[src/rtl/pipe_ctrl.sv]
// pipe_ctrl: hazard and sequencing controller for the five-stage RV64 core.
// It detects load-use hazards between decode and execute, applies PC
// redirects from execute, and holds the front of the pipe while the
// multi-cycle mul/div unit (MDU) is busy, with a timeout that aborts the
// wait. It also keeps saturating stall and flush performance counters.
//
// Ports:
//   clk, rst                     core clock, synchronous active-high reset
//   id_rs1/rs2_addr_i, _used_i   register reads of the decode instruction
//   ex_rd_addr_i, ex_reg_wen_i   destination of the execute instruction
//   ex_is_load_i                 execute instruction is a load
//   ex_jump_en_i, ex_jump_addr_i taken branch/jump resolved in execute
//   mdu_start_i, mdu_done_i      MDU handshake
//   jump_en_o, jump_addr_o       PC redirect (combinational)
//   hold_*_o, flush_*_o          pipeline register controls (combinational)
//   mdu_timeout_o                sticky MDU timeout flag (registered)
//   stall_cnt_o, flush_cnt_o     saturating performance counters (registered)
module pipe_ctrl #(
    parameter int unsigned CNT_W       = 32,
    parameter int unsigned MDU_TIMEOUT = 64
) (
    input  logic             clk,
    input  logic             rst,
    input  logic [4:0]       id_rs1_addr_i,
    input  logic [4:0]       id_rs2_addr_i,
    input  logic             id_rs1_used_i,
    input  logic             id_rs2_used_i,
    input  logic [4:0]       ex_rd_addr_i,
    input  logic             ex_reg_wen_i,
    input  logic             ex_is_load_i,
    input  logic             ex_jump_en_i,
    input  logic [63:0]      ex_jump_addr_i,
    input  logic             mdu_start_i,
    input  logic             mdu_done_i,
    output logic             jump_en_o,
    output logic [63:0]      jump_addr_o,
    output logic             hold_pc_o,
    output logic             hold_if_id_o,
    output logic             hold_id_ex_o,
    output logic             flush_if_id_o,
    output logic             flush_id_ex_o,
    output logic             mdu_timeout_o,
    output logic [CNT_W-1:0] stall_cnt_o,
    output logic [CNT_W-1:0] flush_cnt_o
);

    localparam int unsigned WCNT_W = $clog2(MDU_TIMEOUT + 1);

    typedef enum logic {
        ST_RUN      = 1'b0,
        ST_MDU_BUSY = 1'b1
    } state_e;

    state_e            state_q, state_d;
    logic [WCNT_W-1:0] wcnt_q, wcnt_d;
    logic              timeout_q, timeout_d;
    logic [CNT_W-1:0]  stall_cnt_q, stall_cnt_d;
    logic [CNT_W-1:0]  flush_cnt_q, flush_cnt_d;
    logic              load_use;
    logic              wcnt_expired;

    // A load writing a non-zero rd that decode really reads must stall one cycle.
    assign load_use = ex_is_load_i & ex_reg_wen_i & (ex_rd_addr_i != 5'd0) &
                      ((id_rs1_used_i & (id_rs1_addr_i == ex_rd_addr_i)) |
                       (id_rs2_used_i & (id_rs2_addr_i == ex_rd_addr_i)));

    assign wcnt_expired = (wcnt_q == WCNT_W'(MDU_TIMEOUT));

    // Next-state and control decode.
    always_comb begin
        state_d       = state_q;
        wcnt_d        = wcnt_q;
        timeout_d     = timeout_q;
        jump_en_o     = 1'b0;
        jump_addr_o   = 64'd0;
        hold_pc_o     = 1'b0;
        hold_if_id_o  = 1'b0;
        hold_id_ex_o  = 1'b0;
        flush_if_id_o = 1'b0;
        flush_id_ex_o = 1'b0;

        if (rst) begin
            state_d   = ST_RUN;
            wcnt_d    = '0;
            timeout_d = 1'b0;
        end else begin
            unique case (state_q)
                ST_RUN: begin
                    if (ex_jump_en_i) begin
                        // Redirect wins; both wrong-path instructions are squashed.
                        jump_en_o     = 1'b1;
                        jump_addr_o   = ex_jump_addr_i;
                        flush_if_id_o = 1'b1;
                        flush_id_ex_o = 1'b1;
                    end else if (mdu_start_i) begin
                        hold_pc_o    = 1'b1;
                        hold_if_id_o = 1'b1;
                        hold_id_ex_o = 1'b1;
                        state_d      = ST_MDU_BUSY;
                        wcnt_d       = WCNT_W'(1);
                    end else if (load_use) begin
                        // Hold the consumer in decode, send a bubble into execute.
                        hold_pc_o     = 1'b1;
                        hold_if_id_o  = 1'b1;
                        flush_id_ex_o = 1'b1;
                    end
                end
                ST_MDU_BUSY: begin
                    if (mdu_done_i) begin
                        // Done cycle is not stalled so the result advances.
                        state_d = ST_RUN;
                        wcnt_d  = '0;
                    end else if (wcnt_expired) begin
                        timeout_d = 1'b1;
                        state_d   = ST_RUN;
                        wcnt_d    = '0;
                    end else begin
                        hold_pc_o    = 1'b1;
                        hold_if_id_o = 1'b1;
                        hold_id_ex_o = 1'b1;
                        wcnt_d       = wcnt_q + WCNT_W'(1);
                    end
                end
                default: begin
                    state_d = ST_RUN;
                    wcnt_d  = '0;
                end
            endcase
        end
    end

    // Saturating performance counters.
    always_comb begin
        stall_cnt_d = stall_cnt_q;
        flush_cnt_d = flush_cnt_q;
        if (hold_pc_o && !(&stall_cnt_q)) begin
            stall_cnt_d = stall_cnt_q + CNT_W'(1);
        end
        if (jump_en_o && !(&flush_cnt_q)) begin
            flush_cnt_d = flush_cnt_q + CNT_W'(1);
        end
    end

    // State, wait counter, sticky flag and counters.
    always_ff @(posedge clk) begin
        if (rst) begin
            state_q     <= ST_RUN;
            wcnt_q      <= '0;
            timeout_q   <= 1'b0;
            stall_cnt_q <= '0;
            flush_cnt_q <= '0;
        end else begin
            state_q     <= state_d;
            wcnt_q      <= wcnt_d;
            timeout_q   <= timeout_d;
            stall_cnt_q <= stall_cnt_d;
            flush_cnt_q <= flush_cnt_d;
        end
    end

    assign mdu_timeout_o = timeout_q;
    assign stall_cnt_o   = stall_cnt_q;
    assign flush_cnt_o   = flush_cnt_q;

endmodule

[config.mk]
export PLATFORM = ihp-sg13g2
export DESIGN_NAME = pipe_ctrl
export DESIGN_NICKNAME = d
export VERILOG_FILES = /design/src/rtl/pipe_ctrl.sv
export SDC_FILE = /design/constraint.sdc
export NUM_CORES = 1
export LEC_CHECK = 0
export BUFFER_PORTS_ARGS = -buffer_cell sg13g2_buf_2
export CORE_AREA = 17 17 174 130
export DETAILED_ROUTE_END_ITERATION = 10
export DIE_AREA = 0 0 191 147
export GPL_TIMING_DRIVEN = 0
export PLACE_DENSITY = 0.84
export SKIP_CTS_REPAIR_TIMING = 1
export SYNTH_ARGS = -nofsm -noshare
export SYNTH_HDL_FRONTEND = slang
export SYNTH_SLANG_ARGS = --single-unit
[constraint.sdc]
create_clock -name clk -period 2 [get_ports clk]
set_clock_uncertainty 0.05 [all_clocks]
set_input_delay 0.1 -clock clk [delete_from_list [all_inputs] [get_ports clk]]
set_output_delay 0.1 -clock clk [all_outputs]
set_load 0.005 [all_outputs]
[ihp-sg13g2_excerpts/config.mk]
# From ihp-sg13g2/config.mk (excerpt)
# A value set with ?= is a default, which the design's own settings replace.
export DONT_USE_CELLS += \
sg13g2_lgcp_1 \
sg13g2_sighold \
sg13g2_slgcp_1 \
sg13g2_dfrbp_2
export IO_PLACER_V ?= Metal2
export IO_PLACER_H ?= Metal3
export MIN_ROUTING_LAYER    ?= Metal2
export MAX_ROUTING_LAYER    ?= Metal5
[ihp-sg13g2_excerpts/tech.lef]
# From ihp-sg13g2/lef/sg13g2_tech.lef (excerpt)
LAYER Metal1
  TYPE ROUTING ;
  DIRECTION HORIZONTAL ;
  PITCH 0.42 ;
  WIDTH 0.16 ;
END Metal1
LAYER Metal2
  TYPE ROUTING ;
  DIRECTION VERTICAL ;
  PITCH 0.48 ;
  WIDTH 0.20 ;
END Metal2
LAYER Metal3
  TYPE ROUTING ;
  DIRECTION HORIZONTAL ;
  PITCH 0.42 ;
  WIDTH 0.20 ;
END Metal3
LAYER Metal4
  TYPE ROUTING ;
  DIRECTION VERTICAL ;
  PITCH 0.48 ;
  WIDTH 0.20 ;
END Metal4
LAYER Metal5
  TYPE ROUTING ;
  DIRECTION HORIZONTAL ;
  PITCH 0.42 ;
  WIDTH 0.20 ;
END Metal5
# From ihp-sg13g2/lef/sg13g2_stdcell.lef (excerpt)
SITE CoreSite
  CLASS CORE ;
  SIZE 0.48 BY 3.78 ;
END CoreSite
[ihp-sg13g2_excerpts/setRC.tcl]
# From ihp-sg13g2/setRC.tcl (excerpt)
# kohm/um and pF/um, for estimates until the routed wires are extracted.
set_layer_rc -layer Metal2 -resistance 2.53519E-03 -capacitance 1.69121E-04
set_layer_rc -layer Metal3 -resistance 1.54329E-03 -capacitance 1.82832E-04
set_layer_rc -layer Metal4 -resistance 6.31424E-04 -capacitance 1.66454E-04
set_layer_rc -layer Metal5 -resistance 6.84051E-04 -capacitance 8.57431E-05
set_wire_rc -signal -resistance 2.07259E-03 -capacitance 1.73072E-04
set_wire_rc -clock -resistance 2.48603E-03 -capacitance 1.44812E-04
[ihp-sg13g2_excerpts/cells.lib]
/* An excerpt, not the whole library; the values are those that the flow read. It holds, for a
   selection of cell families, the type with the most total area after synthesis of run 1. It also
   covers part of the worst setup path after layout of run 1. Delay tables are given for some arcs
   of that path. The other tables are samples, cut to their first index points. Everything else is
   left out. */
/* ihp-sg13g2/lib/sg13g2_stdcell_typ_1p20V_25C.lib */
library (sg13g2_stdcell_typ_1p20V_25C) {
  delay_model : table_lookup;
  capacitive_load_unit (1,pf);
  leakage_power_unit : "1pW";
  time_unit : "1ns";
  voltage_unit : "1V";
  nom_temperature : 25;
  nom_voltage : 1.2;
  operating_conditions (sg13g2_stdcell_typ_1p20V_25C) {
    process : 1;
    temperature : 25;
    voltage : 1.2;
  }
  power_lut_template (POWER_7x7ds1) {
    variable_1 : input_transition_time;
    variable_2 : total_output_net_capacitance;
  }
  lu_table_template (TIMING_DELAY_7x7ds1) {
    variable_1 : input_net_transition;
    variable_2 : total_output_net_capacitance;
  }
  power_lut_template (passive_POWER_7x1ds1) {
    variable_1 : input_transition_time;
  }
  cell (sg13g2_and2_1) {
    area : 9.072;
    cell_leakage_power : 137.61;
    pin (X) {
      direction : "output";
      function : "(A*B)";
      internal_power () {
        related_pin : "B";
        rise_power (POWER_7x7ds1) {
          index_1 ("0.0186, 0.0966");
          index_2 ("0.001, 0.0234, 0.039");
          values ( \
            "0.00794628, 0.00835555, 0.00835794", \
            "0.00769558, 0.00806195, 0.00815991" \
          );
        }
      }
    }
    pin (A) {
      direction : "input";
      capacitance : 0.00254256;
    }
    pin (B) {
      direction : "input";
      capacitance : 0.00253612;
    }
  }
  cell (sg13g2_buf_2) {
    area : 9.072;
    pin (X) {
      direction : "output";
      function : "A";
      timing () {
        related_pin : "A";
        timing_sense : positive_unate;
        timing_type : combinational;
        cell_rise (TIMING_DELAY_7x7ds1) {
          index_1 ("0.0186, 0.0966, 0.174, 0.3294, 0.6408, 1.263, 2.5074");
          index_2 ("0.001, 0.0468, 0.078, 0.1296, 0.216, 0.36, 0.6");
          values ( \
            "0.0560683, 0.126202, 0.169967, 0.241918, 0.362315, 0.562233, 0.895548", \
            "0.0935084, 0.164723, 0.20844, 0.280341, 0.400506, 0.601202, 0.934418", \
            "0.117733, 0.190429, 0.234213, 0.306203, 0.42641, 0.626761, 0.960431", \
            "0.152792, 0.229717, 0.272788, 0.344359, 0.46425, 0.664215, 0.997503", \
            "0.200937, 0.287749, 0.330368, 0.401223, 0.520785, 0.719891, 1.05289", \
            "0.26609, 0.368462, 0.411913, 0.48229, 0.601108, 0.800279, 1.13212", \
            "0.354724, 0.48041, 0.528316, 0.600564, 0.719995, 0.917843, 1.24889" \
          );
        }
      }
    }
    pin (A) {
      direction : "input";
      capacitance : 0.00261926;
    }
  }
  cell (sg13g2_dfrbpq_1) {
    area : 48.9888;
    cell_leakage_power : 510.516;
    pin (Q) {
      direction : "output";
      function : "IQ";
    }
    pin (CLK) {
      direction : "input";
      capacitance : 0.00276968;
      internal_power () {
        rise_power (passive_POWER_7x1ds1) {
          index_1 ("0.0186, 0.0966");
          values ( \
            "0.0110468, 0.0106605" \
          );
        }
      }
    }
    pin (D) {
      direction : "input";
      capacitance : 0.00141962;
    }
    pin (RESET_B) {
      direction : "input";
      capacitance : 0.00508666;
    }
    ff (IQ,IQN) {
      clear : "RESET_B'";
      clocked_on : "CLK";
      next_state : "D";
    }
  }
  cell (sg13g2_mux2_1) {
    area : 18.144;
    cell_leakage_power : 246.339;
    pin (X) {
      direction : "output";
      function : "(!S*A0)+(S*A1)";
    }
    pin (A0) {
      direction : "input";
      capacitance : 0.00278055;
    }
    pin (A1) {
      direction : "input";
      capacitance : 0.00288461;
    }
    pin (S) {
      direction : "input";
      capacitance : 0.00505031;
    }
  }
  cell (sg13g2_nand4_1) {
    area : 10.8864;
    pin (Y) {
      direction : "output";
      function : "!(A*B*C*D)";
      timing () {
        related_pin : "B";
        timing_sense : negative_unate;
        timing_type : combinational;
        cell_fall (TIMING_DELAY_7x7ds1) {
          index_1 ("0.0186, 0.0966, 0.174, 0.3294, 0.6408, 1.263, 2.5074");
          index_2 ("0.001, 0.0234, 0.039, 0.0648, 0.108, 0.18, 0.3");
          values ( \
            "0.0712232, 0.249198, 0.371532, 0.573904, 0.912287, 1.4768, 2.41725", \
            "0.0971045, 0.281225, 0.404159, 0.607289, 0.945852, 1.51009, 2.45048", \
            "0.115536, 0.311595, 0.435433, 0.638403, 0.97753, 1.54208, 2.48256", \
            "0.142168, 0.366828, 0.495835, 0.701153, 1.0408, 1.60588, 2.54714", \
            "0.179651, 0.458491, 0.602686, 0.821321, 1.16821, 1.73442, 2.67545", \
            "0.235331, 0.597597, 0.774187, 1.02576, 1.4034, 1.98936, 2.93715", \
            "0.322433, 0.80121, 1.02814, 1.34115, 1.78887, 2.44142, 3.4374" \
          );
        }
      }
    }
    pin (A) {
      direction : "input";
      capacitance : 0.00287103;
    }
    pin (B) {
      direction : "input";
      capacitance : 0.00301034;
    }
    pin (C) {
      direction : "input";
      capacitance : 0.00302907;
    }
    pin (D) {
      direction : "input";
      capacitance : 0.00299934;
    }
  }
  cell (sg13g2_nor2_1) {
    area : 7.2576;
    cell_leakage_power : 82.9235;
    pin (Y) {
      direction : "output";
      function : "!(A+B)";
    }
    pin (A) {
      direction : "input";
      capacitance : 0.00304068;
    }
    pin (B) {
      direction : "input";
      capacitance : 0.00291906;
    }
  }
  cell (sg13g2_nor2_2) {
    area : 10.8864;
    pin (Y) {
      direction : "output";
      function : "!(A+B)";
      timing () {
        related_pin : "A";
        timing_sense : negative_unate;
        timing_type : combinational;
        cell_rise (TIMING_DELAY_7x7ds1) {
          index_1 ("0.0186, 0.0966, 0.174, 0.3294, 0.6408, 1.263, 2.5074");
          index_2 ("0.001, 0.0234, 0.039, 0.0648, 0.108, 0.18, 0.3");
          values ( \
            "0.0393946, 0.106203, 0.15156, 0.226241, 0.351065, 0.55913, 0.905332", \
            "0.0627281, 0.136898, 0.183051, 0.258155, 0.383367, 0.591488, 0.938075", \
            "0.0745904, 0.16073, 0.209575, 0.286174, 0.411712, 0.620061, 0.966714", \
            "0.0886413, 0.198483, 0.254663, 0.338018, 0.468399, 0.678387, 1.02547", \
            "0.103554, 0.253653, 0.325128, 0.424193, 0.570256, 0.792368, 1.14477", \
            "0.12346, 0.326083, 0.422011, 0.551189, 0.728166, 0.984079, 1.36435", \
            "0.151259, 0.4223, 0.551574, 0.725507, 0.961217, 1.27751, 1.72753" \
          );
        }
      }
    }
    pin (A) {
      direction : "input";
      capacitance : 0.00580332;
    }
    pin (B) {
      direction : "input";
      capacitance : 0.00560432;
    }
  }
  cell (sg13g2_xor2_1) {
    area : 14.5152;
    cell_leakage_power : 184.817;
    pin (X) {
      direction : "output";
      function : "(A^B)";
    }
    pin (A) {
      direction : "input";
      capacitance : 0.00574527;
    }
    pin (B) {
      direction : "input";
      capacitance : 0.00513561;
    }
  }
}
# Word level (Yosys, flattened, before mapping)
# Cells that the tools add are included.
# W data, S select, Z words.
# totals
regBits	73
input_bits	88
output_inout_bits	135
wordCells	56
# classes
n_addsub	3
n_eq_ne	5
muxes	26
n_bitwise	8
n_reduce_logical	9
# op_table
cell	count
$mux W64	3
$add A32 B1 Y32 const B	2
$reduce_and A32 Y1	2
$mux W7	4
$mux W1	16
$pmux W7 S2	1
$eq A5 B5 Y1	2
$add A7 B1 Y7 const B	1
$eq A7 B7 Y1 const B	1
$and A1 B1 Y1	5
$reduce_bool A5 Y1	1
$ne A2 B2 Y1 const B	2
$pmux W1 S2	2
$reduce_and A3 Y1	1
$logic_and A1 B1 Y1	2
$logic_not A1 Y1	2
$not A1 Y1	2
$reduce_and A2 Y1	1
$or A1 B1 Y1	1

# Longest topological paths before layout
# Gate-level depths: netlist of run 1.
# depth
depth_word	10
depth_mapped	11
mapped_depth_nobuf	7

# Least setup slack after synthesis of run 1
# Ideal clock, no wire load.
# synth_path
kind	reg2reg
startpoint	register stall_cnt_q[3] (netlist: stall_cnt_o[3])
endpoint	register stall_cnt_q[20] (netlist: stall_cnt_o[20])
setup_time_ns	0.122
arrival_ns	1.251
required_ns	1.828
setup_slack_ns	0.577
path_stages_with_launch	8
path_buffers	1
period_less_slack_ns	1.423
path_cell_list	dfrbpq_1 > and4_2 > and4_2 > and4_1 > and3_1 > buf_8 > and3_1 > mux2_1
# synth_via
elab_chain_len	3
word_cells_on_any_way	4
classes_between	add/sub: 1; reduce/logical: 3
# synth_rtl
element	line_no	rtl
start, declared	57	logic [CNT_W-1:0] stall_cnt_q, stall_cnt_d;
start signal, assigned	156	stall_cnt_q <= stall_cnt_d;
branches (longest 3 deep; another with $add A32 B1 Y32)	n/a	
# Several ways; the timed one is not identified.
# A chain may end at the register's enable or synchronous reset.

# Worst setup path after layout of run 1
# layout_path
startpoint	register state_q
endpoint	output port hold_pc_o
# layout_via
elab_chain_len	3
# layout_rtl
element	line_no	rtl
start, declared	54	state_e state_q, state_d;
start signal, assigned	153	state_q <= state_d;
$not A1 Y1	n/a	
$pmux W1 S2 *	87	unique case (state_q)
$mux W1 *	82	if (rst) begin
end, declared	37	output logic hold_pc_o,
# Mark *: on every way between the ends. The rest lies on a longest branch, timed or not.

# Use of the excerpt's cells after synthesis of run 1
# synth_cells_by_type
cell_type	count	area_um2
dfrbpq_1	73	3576.2
and2_1	77	698.5
nor2_1	71	515.3
xor2_1	31	450.0
mux2_1	24	435.5
nand4_1	26	283.0
buf_2	8	72.6
nor2_2	2	21.8
types not in the excerpt (27)	240	2409.4
total	552	8462.3

# Cell delays on the worst setup path of the routed design of run 1
# Extracted parasitics: loads include the wires, and delays are computed at the effective capacitance, not at the whole load.
# layout_path_start
kind	reg2out
launch_clock_arrival_ns	0.2914
# layout_arcs
cell_type	pins	edges	wire_delay_in_ns	in_slew_ns	load_pF	arc_delay_ns	out_arrival_ns
dfrbpq_1	CLK to Q	rise to fall	0.0000	0.0274	0.0053	0.1690	0.4604
buf_4	A to X	fall to fall	0.0000	0.0258	0.0398	0.0925	0.5530
nor2_2	A to Y	fall to rise	0.0004	0.0438	0.0154	0.0913	0.6447
nand4_1	B to Y	rise to fall	0.0002	0.0930	0.0070	0.1454	0.7903
o21ai_1	A2 to Y	fall to rise	0.0001	0.1153	0.0080	0.1452	0.9356
buf_2	A to X	rise to rise	0.0002	0.1213	0.0186	0.1288	1.0646
buf_4	A to X	rise to rise	0.0001	0.0509	0.0188	0.1027	1.1674
buf_2	A to X	rise to rise	0.0001	0.0362	0.0466	0.1341	1.3016
buf_4	A to X	rise to rise	0.0002	0.1020	0.0230	0.1328	1.4346
buf_2	A to X	rise to rise	0.0001	0.0417	0.0453	0.1348	1.5695
buf_1	A to X	rise to rise	0.0004	0.1008	0.0046	0.0947	1.6647
buf_2	A to X	rise to rise	0.0000	0.0312	0.0088	0.0741	1.7388
# layout_capture
arrival_ns	1.7390
required_ns	1.8500
setup_slack_ns	0.1110

==> results of run 1 <==
==> synth_stat cells (2+ instances only) <==
cell      count
nand2b_1      5
and4_2        3
and4_1       14
xnor2_1       6
a21oi_1      12
nand4_1      26
nor2_2        2
a221oi_1      4
buf_8         4
nand3_1      35
nor4_1        7
or3_1         2
xor2_1       31
nor2b_1      26
buf_1        19
nand2_1      19
buf_4         8
nor2_1       71
dfrbpq_1     73
or4_1         3
and3_1       17
nor3_1        8
buf_2         8
a22oi_1       2
mux2_1       24
and2_1       77
inv_1        24
a21o_1        3
o21ai_1      13
==> report_power, final <==
part / internal [mW] / total, mW / switching, mW
Sequential: 1.99 / 1.99 / 0.00570
Combinational: 0.133 / 0.275 / 0.142
Clock: 1.21 / 1.71 / 0.508
==> sequential cells by signal, summed over array words and instances (netlist names) <==
name / cells
mdu_timeout_o: 1
wcnt_q: 7
state_q: 1
stall_cnt_o: 32
flush_cnt_o: 32
==> stage by stage <==
stage / cell area [sq um] / setup WS (ns)
global route: 12000 / -0.0198
finish: 12000 / 0.111
CTS: 12000 / -0.0616
detailed placement: 11200 / 0.0640
floorplan: 8980 / 0.577
global placement: 11000 / 0.406
==> kinds of logic (layout without fill, tap and decap cells) <==
logic type | after synthesis | count (layout)
AND/OR/NAND/NOR | 319 | 319
multiplexers | 24 | 24
AO/OA/AOI/OAI | 34 | 34
XOR/XNOR | 37 | 37
buffers and inverters | 64 | 339
other | 1 | 73
flip-flops | 73 | 73
==> worst min path at each step <==
stage	from	to	slack, ns	cells past startpoint
after floorplan	mdu_done_i	mdu_timeout_o$_SDFFE_PP0P_	0.20	3
after global placement	flush_cnt_o[5]$_SDFFE_PP0P_	flush_cnt_o[5]$_SDFFE_PP0P_	0.24	2
after detailed placement	mdu_timeout_o$_SDFFE_PP0P_	mdu_timeout_o$_SDFFE_PP0P_	0.25	2
after CTS	mdu_done_i	mdu_timeout_o$_SDFFE_PP0P_	0.009	4
after global routing	mdu_done_i	mdu_timeout_o$_SDFFE_PP0P_	0.05	4
final	mdu_done_i	mdu_timeout_o$_SDFFE_PP0P_	0.01	4
==> layout make-up <==
cell class / instances / area [sq um]
fillers: 802 / 5130
multi-input cells: 414 / 4330
flip-flops and latches: 73 / 3580
repair buffers: 251 / 2230
clock buffers: 17 / 749
tie cells: 73 / 530
plain buffers: 39 / 421
inverters: 25 / 142
clock inverters: 7 / 38.1
==> metal layers <==
| layer | track usage (%) | vias up |
|---|---|---|
| Metal4 | 0.351 | 2 |
| Metal3 | 18.0 | 180 |
| Metal5 | 0 | - |
| Metal2 | 27.2 | 2219 |
| Metal1 | - | 2531 |
==> worst register-to-register path, stage delays in order, from the launching register on <==
cell	delay (ns)
dfrbpq_1	0.26
and4_1	0.17
buf_2	0.10
and4_1	0.20
nand4_1	0.15
buf_4	0.13
buf_1	0.15
buf_4	0.13
buf_2	0.13
nand4_1	0.10
mux2_1	0.18
==> summary.md, run 1 <==
| Metric | Value |
|---|---|
| Worst EP arrival | `1.74 ns` |
| Simple-gate share of the synthesized area | `35.4%` |
| Startpoint types | `flop` |
| Metal4 Wirelength | `991 um` |
| Synthesized flop and latch total | `73` |
| CTS tree | `built` |
| Vias/cell | `5.49` |
| HP Class | `input port to flop` |
| Antenna cells | `0` |
| CP most frequent cell | `buf_2` |
| Initial antenna violation count | `0` |
| Deepest clock path buffer count | `2` |
| Most common cell after layout, fill and taps aside | `buf_2` |
| DR vias | `4932` |
| Critical path capture point | `hold_pc_o` |
| CP max FO | `8` |
| Die X | `191 um` |
| Largest net degree at the start of global routing | `17` |
| Max Freq | `0.529 GHz` |
| Synth Instances | `552` |
| Most frequent cells in the layout | `buf_2, and2_1, dfrbpq_1, tiehi, nor2_1` |
| 1st-pass router iterations | `4` |
| Main synth FF type | `dfrbpq_1` |
| Synth unique cells | `35` |
| Proportion of layout cells with a drive suffix above 1 | `30.6%` |
| Max-slew violation count | `0` |
| Area grow syn2layout | `42.1%` |
| Routed wl Metal3 | `11200 um` |
| Tapcells inserted | `0` |
| Worst-Margin Slew | `0.345 ns` |
| Synth area leader | `dfrbpq_1` |
| Fin util | `70.1%` |
| Syn Area/Cell | `15.3 sq um` |
| Critical path endpoint category | `output pin` |
| Initial Util | `49.3%` |
| Clk slew on worst S/H paths | `0.03 ns` |
| Detailed Route WL | `24000 um` |
| CP Buf/Inv Count | `8` |
| Max H-tree Level | `4` |
| R2R Setup Slk | `0.15 ns` |
| RSZ-0062 raised after global routing | `yes` |
| PD cells | `331 mW/mm^2` |
| Slew HR | `86.2%` |
| Total track usage | `11.1%` |
| Clk sinks | `73` |
| DRT antenna net count | `0` |
| Outcome | `finished with violations` |
| Leakage | `408 nW` |
| Final setup TNS | `0 ns` |
| Critical path, cell by cell | `buf_4 -> nor2_2 -> nand4_1 -> o21ai_1 -> buf_2 -> buf_4 -> buf_2 -> buf_4 -> buf_2 -> buf_1 -> buf_2` |
| Die area | `0.0281 sq mm` |
| Row count | `29` |
| Main combinational cell family by area after synthesis | `simple AND/OR/NAND/NOR gates` |
| Clock Tree Root | `buf_8` |
| Skew-Pair Late Insertion Delay | `0.29 ns` |
| Final period util | `94.4%` |
| Max IR drop VDD | `4920 uV` |
| Kind of critical path | `flop to output pin` |
| IO Port Bufs | `221` |
| Register area share after synthesis | `42.3%` |
| Setup-failing EPs final | `0` |
| Final hold viol count | `0` |
| Worst EP required | `1.85 ns` |
| Violated checks | `max-fanout violations` |
| Reg-to-reg startpoint | `stall_cnt_o[9]$_SDFFE_PP0P_` |
| Largest cells by area after synthesis | `dfrbpq_1, and2_1, nor2_1, xor2_1, mux2_1` |
| Reg2reg path depth | `10` |
| TritonCTS buffer count | `17` |
| Top cell family by delay on the critical path | `buffers and inverters` |
| Highest metal used | `Metal5` |
| Grt ovf | `0` |
| Fraction of synthesized cell area in xor and xnor cells | `6.35%` |
| Post-synthesis mux area share | `5.15%` |
| Overall Power | `3.98 mW` |
| Non-filler cells, final | `899` |
| Boundary pin count | `223` |
| Placed cells | `871` |
| Syn. warnings | `1` |
| Core area | `0.0172 sq mm` |
| Max incr delay on CP | `0.17 ns` |
| Total of max-cap violations | `0` |
| CP Launch Point | `state_q$_DFF_P_` |
| DRC | `0` |
| Post-DP HPWL | `19800 um` |
| Area share of the largest cell type after synthesis | `42.3%` |
| Hold_ws | `0.0146 ns` |
| Worst reg2reg path endpoint | `stall_cnt_o[10]$_SDFFE_PP0P_` |
| Min Tclk post-route | `1.89 ns` |
| Vias in the first global route | `4840` |
| Mapped Area | `0.00846 sq mm` |
| Metal2 WL | `11700 um` |
| DRC violation total after the first TritonRoute iteration | `302` |
| Max-fanout violation count | `1` |
| RePlAce Congestion | `0.556` |
| Die Y | `147 um` |
| Slowest-stage cell, CP | `dfrbpq_1` |
| First-pass GRT wire length | `35700 um` |
| Compound-cell area share of the yosys netlist | `4.07%` |
| Nets | `982` |
| Crit path depth | `11` |
| Avg WL per Cell | `26.7 um` |
Power figures use the tool's default switching activity.
==> run 2: changes to the inputs <==
- PLACE_DENSITY: 0.84 -> 0.87
==> summary.md, run 2 (synthesis results as in run 1) <==
| Metric | Value |
|---|---|
| Outcome | `finished with violations` |
| Violated checks | `max-fanout violations` |
| Final setup TNS | `0 ns (unchanged)` |
| Clk slew on worst S/H paths | `0.03 ns (about the same)` |
| DRC violation total after the first TritonRoute iteration | `235 (-22%)` |
| Metal4 Wirelength | `606 um (-39%)` |
| Total of max-cap violations | `0 (unchanged)` |
| TritonCTS buffer count | `17 (unchanged)` |
| Hold_ws | `0.00829 ns (-0.00627 ns)` |
| Critical path endpoint category | `flop` |
| RePlAce Congestion | `0.494 (-11%)` |
| Boundary pin count | `223 (unchanged)` |
| Max IR drop VDD | `4480 uV (-9.0%)` |
| Clock Tree Root | `buf_8` |
| Die X | `191 um (unchanged)` |
| Largest net degree at the start of global routing | `17 (unchanged)` |
| Final period util | `94.4% (about the same)` |
| Vias in the first global route | `4811 (-0.60%)` |
| Core area | `0.0172 sq mm (unchanged)` |
| Nets | `981 (-0.10%)` |
| Tapcells inserted | `0 (unchanged)` |
| Final hold viol count | `0 (unchanged)` |
| Startpoint types | `flop` |
| Vias/cell | `5.36 (-2.2%)` |
| Proportion of layout cells with a drive suffix above 1 | `30.6% (+0.034 points)` |
| Worst EP arrival | `2.01 ns (+0.27 ns)` |
| CTS tree | `built` |
| HP Class | `input port to flop` |
| First-pass GRT wire length | `34100 um (-4.5%)` |
| Detailed Route WL | `22600 um (-5.8%)` |
| Skew-Pair Late Insertion Delay | `0.30 ns (about the same)` |
| CP max FO | `8 (unchanged)` |
| IO Port Bufs | `221 (unchanged)` |
| Kind of critical path | `flop to flop` |
| Deepest clock path buffer count | `2 (unchanged)` |
| Worst reg2reg path endpoint | `flush_cnt_o[23]$_SDFFE_PP0P_` |
| Routed wl Metal3 | `9920 um (-12%)` |
| Avg WL per Cell | `25.2 um (-5.7%)` |
| Total track usage | `10.7% (-0.39 points)` |
| HP Start | `mdu_done_i` |
| Worst-Margin Slew | `0.361 ns (+0.0161 ns)` |
| Reg-to-reg startpoint | `flush_cnt_o[7]$_SDFFE_PP0P_` |
| R2R Setup Slk | `0.11 ns (-0.04 ns)` |
| Clk sinks | `73 (unchanged)` |
| Max-fanout violation count | `1 (unchanged)` |
| 1st-pass router iterations | `4 (unchanged)` |
| Die Y | `147 um (unchanged)` |
| Row count | `29 (unchanged)` |
| Max-slew violation count | `0 (unchanged)` |
| Slew HR | `85.6% (-0.64 points)` |
| Most frequent cells in the layout | `buf_2, and2_1, dfrbpq_1, tiehi, nor2_1` |
| Post-DP HPWL | `18800 um (-5.3%)` |
| DR vias | `4816 (-2.4%)` |
| Worst EP required | `2.12 ns (+0.27 ns)` |
| Most common cell after layout, fill and taps aside | `buf_2` |
| Setup-failing EPs final | `0 (unchanged)` |
| Initial Util | `49.3% (unchanged)` |
| PD cells | `330 mW/mm^2 (-0.43%)` |
| Post-route worst setup slack | `0.113 ns (+0.00178 ns)` |
| Hold path cells | `4 (unchanged)` |
| Antenna cells | `0 (unchanged)` |
| Max Freq | `0.530 GHz (about the same)` |
| DRT antenna net count | `0 (unchanged)` |
| Reg2reg path depth | `9 (-1)` |
| Min Tclk post-route | `1.89 ns (-0.00178 ns)` |
| Initial antenna violation count | `0 (unchanged)` |
| Hold Path End | `mdu_timeout_o$_SDFFE_PP0P_` |
| Grt ovf | `0 (unchanged)` |
| Max H-tree Level | `4 (unchanged)` |
| Fin util | `70.0% (about the same)` |
| DRC | `0 (unchanged)` |
| Metal2 WL | `12000 um (+2.4%)` |
| Area grow syn2layout | `42.0% (about the same)` |
| Worst slack at placement | `0.101 ns (+0.0374 ns)` |
| Leakage | `403 nW (-1.4%)` |
| Die area | `0.0281 sq mm (unchanged)` |
==> run 2: changes by cell type in the layout (fill, tap and decap cells not counted), sizes merged <==
cell / change
buf: -1
==> run 2: worst max-delay path by stage <==
stage | from | to | slack, ns | cells past startpoint
finish | flush_cnt_o[7]$_SDFFE_PP0P_ | flush_cnt_o[23]$_SDFFE_PP0P_ | 0.11 | 9
global route | stall_cnt_o[9]$_SDFFE_PP0P_ | stall_cnt_o[16]$_SDFFE_PP0P_ | -0.01 | 10
CTS | wcnt_q[3]$_SDFFE_PP0P_ | hold_pc_o | -0.01 | 11
detailed placement | rst | flush_cnt_o[23]$_SDFFE_PP0P_ | 0.10 | 14
global placement | flush_cnt_o[7]$_SDFFE_PP0P_ | flush_cnt_o[25]$_SDFFE_PP0P_ | 0.35 | 8
floorplan | stall_cnt_o[3]$_SDFFE_PP0P_ | stall_cnt_o[20]$_SDFFE_PP0P_ | 0.58 | 7
==> run 2: per-layer routing <==
| metal | track usage [%] | part of all wire, % |
|---|---|---|
| Metal2 | 26.6 | 53 |
| Metal4 | 0.160 | 2.7 |
| Metal5 | 0 | 0.19 |
| Metal3 | 17.2 | 44 |
==> run 2: cell type report <==
cell class | count | area [sq um]
clock buffer | 17 | 749
inverter | 25 | 142
multi-input combinational | 414 | 4330
buffer | 39 | 421
sequential | 73 | 3580
clock inverter | 7 | 38.1
tie | 73 | 530
fill | 839 | 5140
timing repair buffer | 250 | 2230
==> run 2: critical path, cell delays in order, from the launching register on <==
cell and delay, ns:
dfrbpq_1 0.24, nand4_1 0.21, nor4_2 0.25, and4_1 0.24, buf_2 0.13, buf_8 0.09
buf_1 0.16, nand4_1 0.19, xor2_1 0.13, nor2_1 0.06
==> run 2: where the power goes <==
part | total, mW | switching [mW] | internal [mW]
Combinational | 0.270 | 0.137 | 0.133
Clock | 1.70 | 0.492 | 1.21
Sequential | 1.99 | 0.00554 | 1.99
Total | 3.96 | 0.635 | 3.33
==> run 2: per-stage QoR <==
step	cells	instance area [sq um]	power (mW)
6_report	898	12000	3.96
5_1_grt	898	12000	4.08
4_1_cts	897	12000	3.97
3_5_place_dp	873	11200	2.27
3_3_place_gp	845	11000	2.26
2_1_floorplan	624	8980	2.13
==> run 3: changes to the inputs <==
- CORE_AREA: 17 17 174 130 -> 17 17 182 136
- DIE_AREA: 0 0 191 147 -> 0 0 199 153
- GPL_ROUTABILITY_DRIVEN: not set -> 0
- PLACE_DENSITY: 0.87 -> 0.83
- clock period: 2 -> 1.6 ns (I/O delays scaled with it)
==> summary.md, run 3 (synthesis results as in run 1) <==
| Metric | Value |
|---|---|
| Most frequent cells in the layout | `buf_2, and2_1, tiehi` |
| Area after DPL | `0.0112 sq mm (about the same)` |
| Detailed Route WL | `24500 um (+8.6%)` |
| Most common cell after layout, fill and taps aside | `buf_2` |
| 1st-pass router iterations | `4 (unchanged)` |
| Fin util | `68.7% (-1.3 points)` |
| Row count | `30 (+3.4%)` |
| CTS tree | `built` |
| R2R Setup Slk | `0.03 ns (-0.08 ns)` |
| Avg WL per Cell | `26.0 um (+3.3%)` |
| Worst EP required | `1.72 ns (-0.40 ns)` |
| Non-filler cells, final | `944 (+5.1%)` |
| Max-fanout violation count | `1 (unchanged)` |
| Proportion of layout cells with a drive suffix above 1 | `34.9% (+4.2 points)` |
| First-pass GRT wire length | `34300 um (+0.63%)` |
| Kind of critical path | `flop to flop` |
| RSZ-0062 raised after global routing | `yes` |
| Die area | `0.0304 sq mm (+8.4%)` |
| Grt ovf | `0 (unchanged)` |
| Busiest metal layer after global routing | `Metal2` |
| DRC violation total after the first TritonRoute iteration | `321 (+37%)` |
| Total of max-cap violations | `0 (unchanged)` |
| Clk slew on worst S/H paths | `0.03 ns (about the same)` |
| Metal4 GRT Util | `0% (-0.16 points)` |
| Largest net degree at the start of global routing | `17 (unchanged)` |
| Grt Metal3 use | `16.0% (-1.2 points)` |
| Tapcells inserted | `0 (unchanged)` |
| Max H-tree Level | `4 (unchanged)` |
| Clk sinks | `73 (unchanged)` |
| PD cells | `392 mW/mm^2 (+19%)` |
| Skew-Pair Late Insertion Delay | `0.29 ns (about the same)` |
| Critical path endpoint category | `flop` |
| Fin area | `0.0128 sq mm (+6.8%)` |
| Final period util | `98.2% (+3.8 points)` |
| DRT antenna net count | `0 (unchanged)` |
| DR vias | `4968 (+3.2%)` |
| Max-slew violation count | `0 (unchanged)` |
| Total track usage | `9.75% (-0.98 points)` |
| Nets | `1027 (+4.7%)` |
| Hold_ws | `-0.0209 ns (-0.0292 ns)` |
| Vias/cell | `5.26 (-1.9%)` |
| Initial Util | `45.3% (-4.0 points)` |
| Antenna cells | `0 (unchanged)` |
| Setup-failing EPs final | `0 (unchanged)` |
| Violated checks | `negative hold slack, max-fanout violations` |
| CP max FO | `5 (-3)` |
| Slew HR | `88.3% (+2.7 points)` |
| Max IR drop VDD | `12100 uV (+170%)` |
| Core area | `0.0187 sq mm (+8.8%)` |
| Deepest clock path buffer count | `2 (unchanged)` |
| IO Port Bufs | `221 (unchanged)` |
| HP Class | `input port to flop` |
| Area grow syn2layout | `51.5%` |
| Die Y | `153 um (+4.1%)` |
| Vias in the first global route | `4791 (-0.42%)` |
| Die X | `199 um (+4.2%)` |
| Clock Tree Root | `buf_8` |
| Final hold viol count | `1 (+1)` |
| Initial antenna violation count | `0 (unchanged)` |
| Post-DP HPWL | `19100 um (+1.4%)` |
| Placed cells | `874 (+0.11%)` |
| Leakage | `460 nW (+14%)` |
| Outcome | `finished with violations` |
| DRC | `0 (unchanged)` |
| Max Freq | `0.636 GHz (+20%)` |
| Boundary pin count | `223 (unchanged)` |
| Metal2 Usage GRT | `23.7% (-2.9 points)` |
| Worst EP arrival | `1.70 ns (-0.31 ns)` |
| TritonCTS buffer count | `17 (unchanged)` |
| Min Tclk post-route | `1.57 ns (-0.316 ns)` |
| Startpoint types | `flop` |
| Worst-Margin Slew | `0.294 ns (-0.0667 ns)` |
[run 3: cell types whose count changed in the layout (fill, tap and decap cells not counted), moves of 4 or more]
| cell | previous run | this run |
|---|---|---|
| buf_8 | 5 | 17 |
| buf_4 | 8 | 4 |
| buf_1 | 42 | 71 |
| dfrbpq_1 | 73 | 45 |
| dfrbpq_2 | 0 | 28 |
| buf_2 | 235 | 239 |
| buf_16 | 16 | 21 |
[run 3: worst max-delay path: stages (launching register included)]
cell and delay [ns]:
dfrbpq_1 0.21, and4_1 0.17, buf_2 0.10, and4_1 0.17
nand4_1 0.16, buf_4 0.14, buf_16 0.08, buf_16 0.07
buf_1 0.08, nand4_1 0.06, mux2_1 0.16
[run 3: final cells by class]
cell class,instances,area [sq um]
buffer,38,508
tie,73,530
multi-input combinational,414,4390
inverter,25,149
clock buffer,17,749
clock inverter,7,38.1
fill,938,5850
timing repair buffer,297,2840
sequential,73,3630
[run 3: per-stage QoR]
stage / hold slack, ns / setup TNS [ns] / setup slack [ns] / power (mW)
2_1_floorplan: 0.168 / 0 / 0.177 / 2.66
3_5_place_dp: 0.229 / -9.55 / -0.464 / 2.84
6_report: -0.0209 / 0 / 0.0289 / 5.02
5_1_grt: 0.00841 / -0.528 / -0.0839 / 5.17
4_1_cts: -0.0313 / -15.33 / -0.379 / 4.99
3_3_place_gp: 0.229 / 0 / 0.0241 / 2.82
[run 3: path summary, 6_finish.rpt]
path,from,to,depth (start not counted)
hold reg to reg,mdu_timeout_o$_SDFFE_PP0P_,mdu_timeout_o$_SDFFE_PP0P_,2
hold / removal,mdu_done_i,mdu_timeout_o$_SDFFE_PP0P_,4
setup reg to reg,stall_cnt_o[12]$_SDFFE_PP0P_,stall_cnt_o[13]$_SDFFE_PP0P_,10
setup / recovery,stall_cnt_o[12]$_SDFFE_PP0P_,stall_cnt_o[13]$_SDFFE_PP0P_,10
[run 3: where the power goes]
part	switching (mW)	internal, mW
Sequential	0.00653	2.49
Clock	0.638	1.51
Combinational	0.185	0.199
Total	0.829	4.19
[run 3: routing by layer]
layer	routed length [um]	part of all wire, %	up-vias
Metal5	0	0	-
Metal4	772	3.1	0
Metal3	11100	45	109
Metal2	12700	52	2234
Metal1	-	-	2625
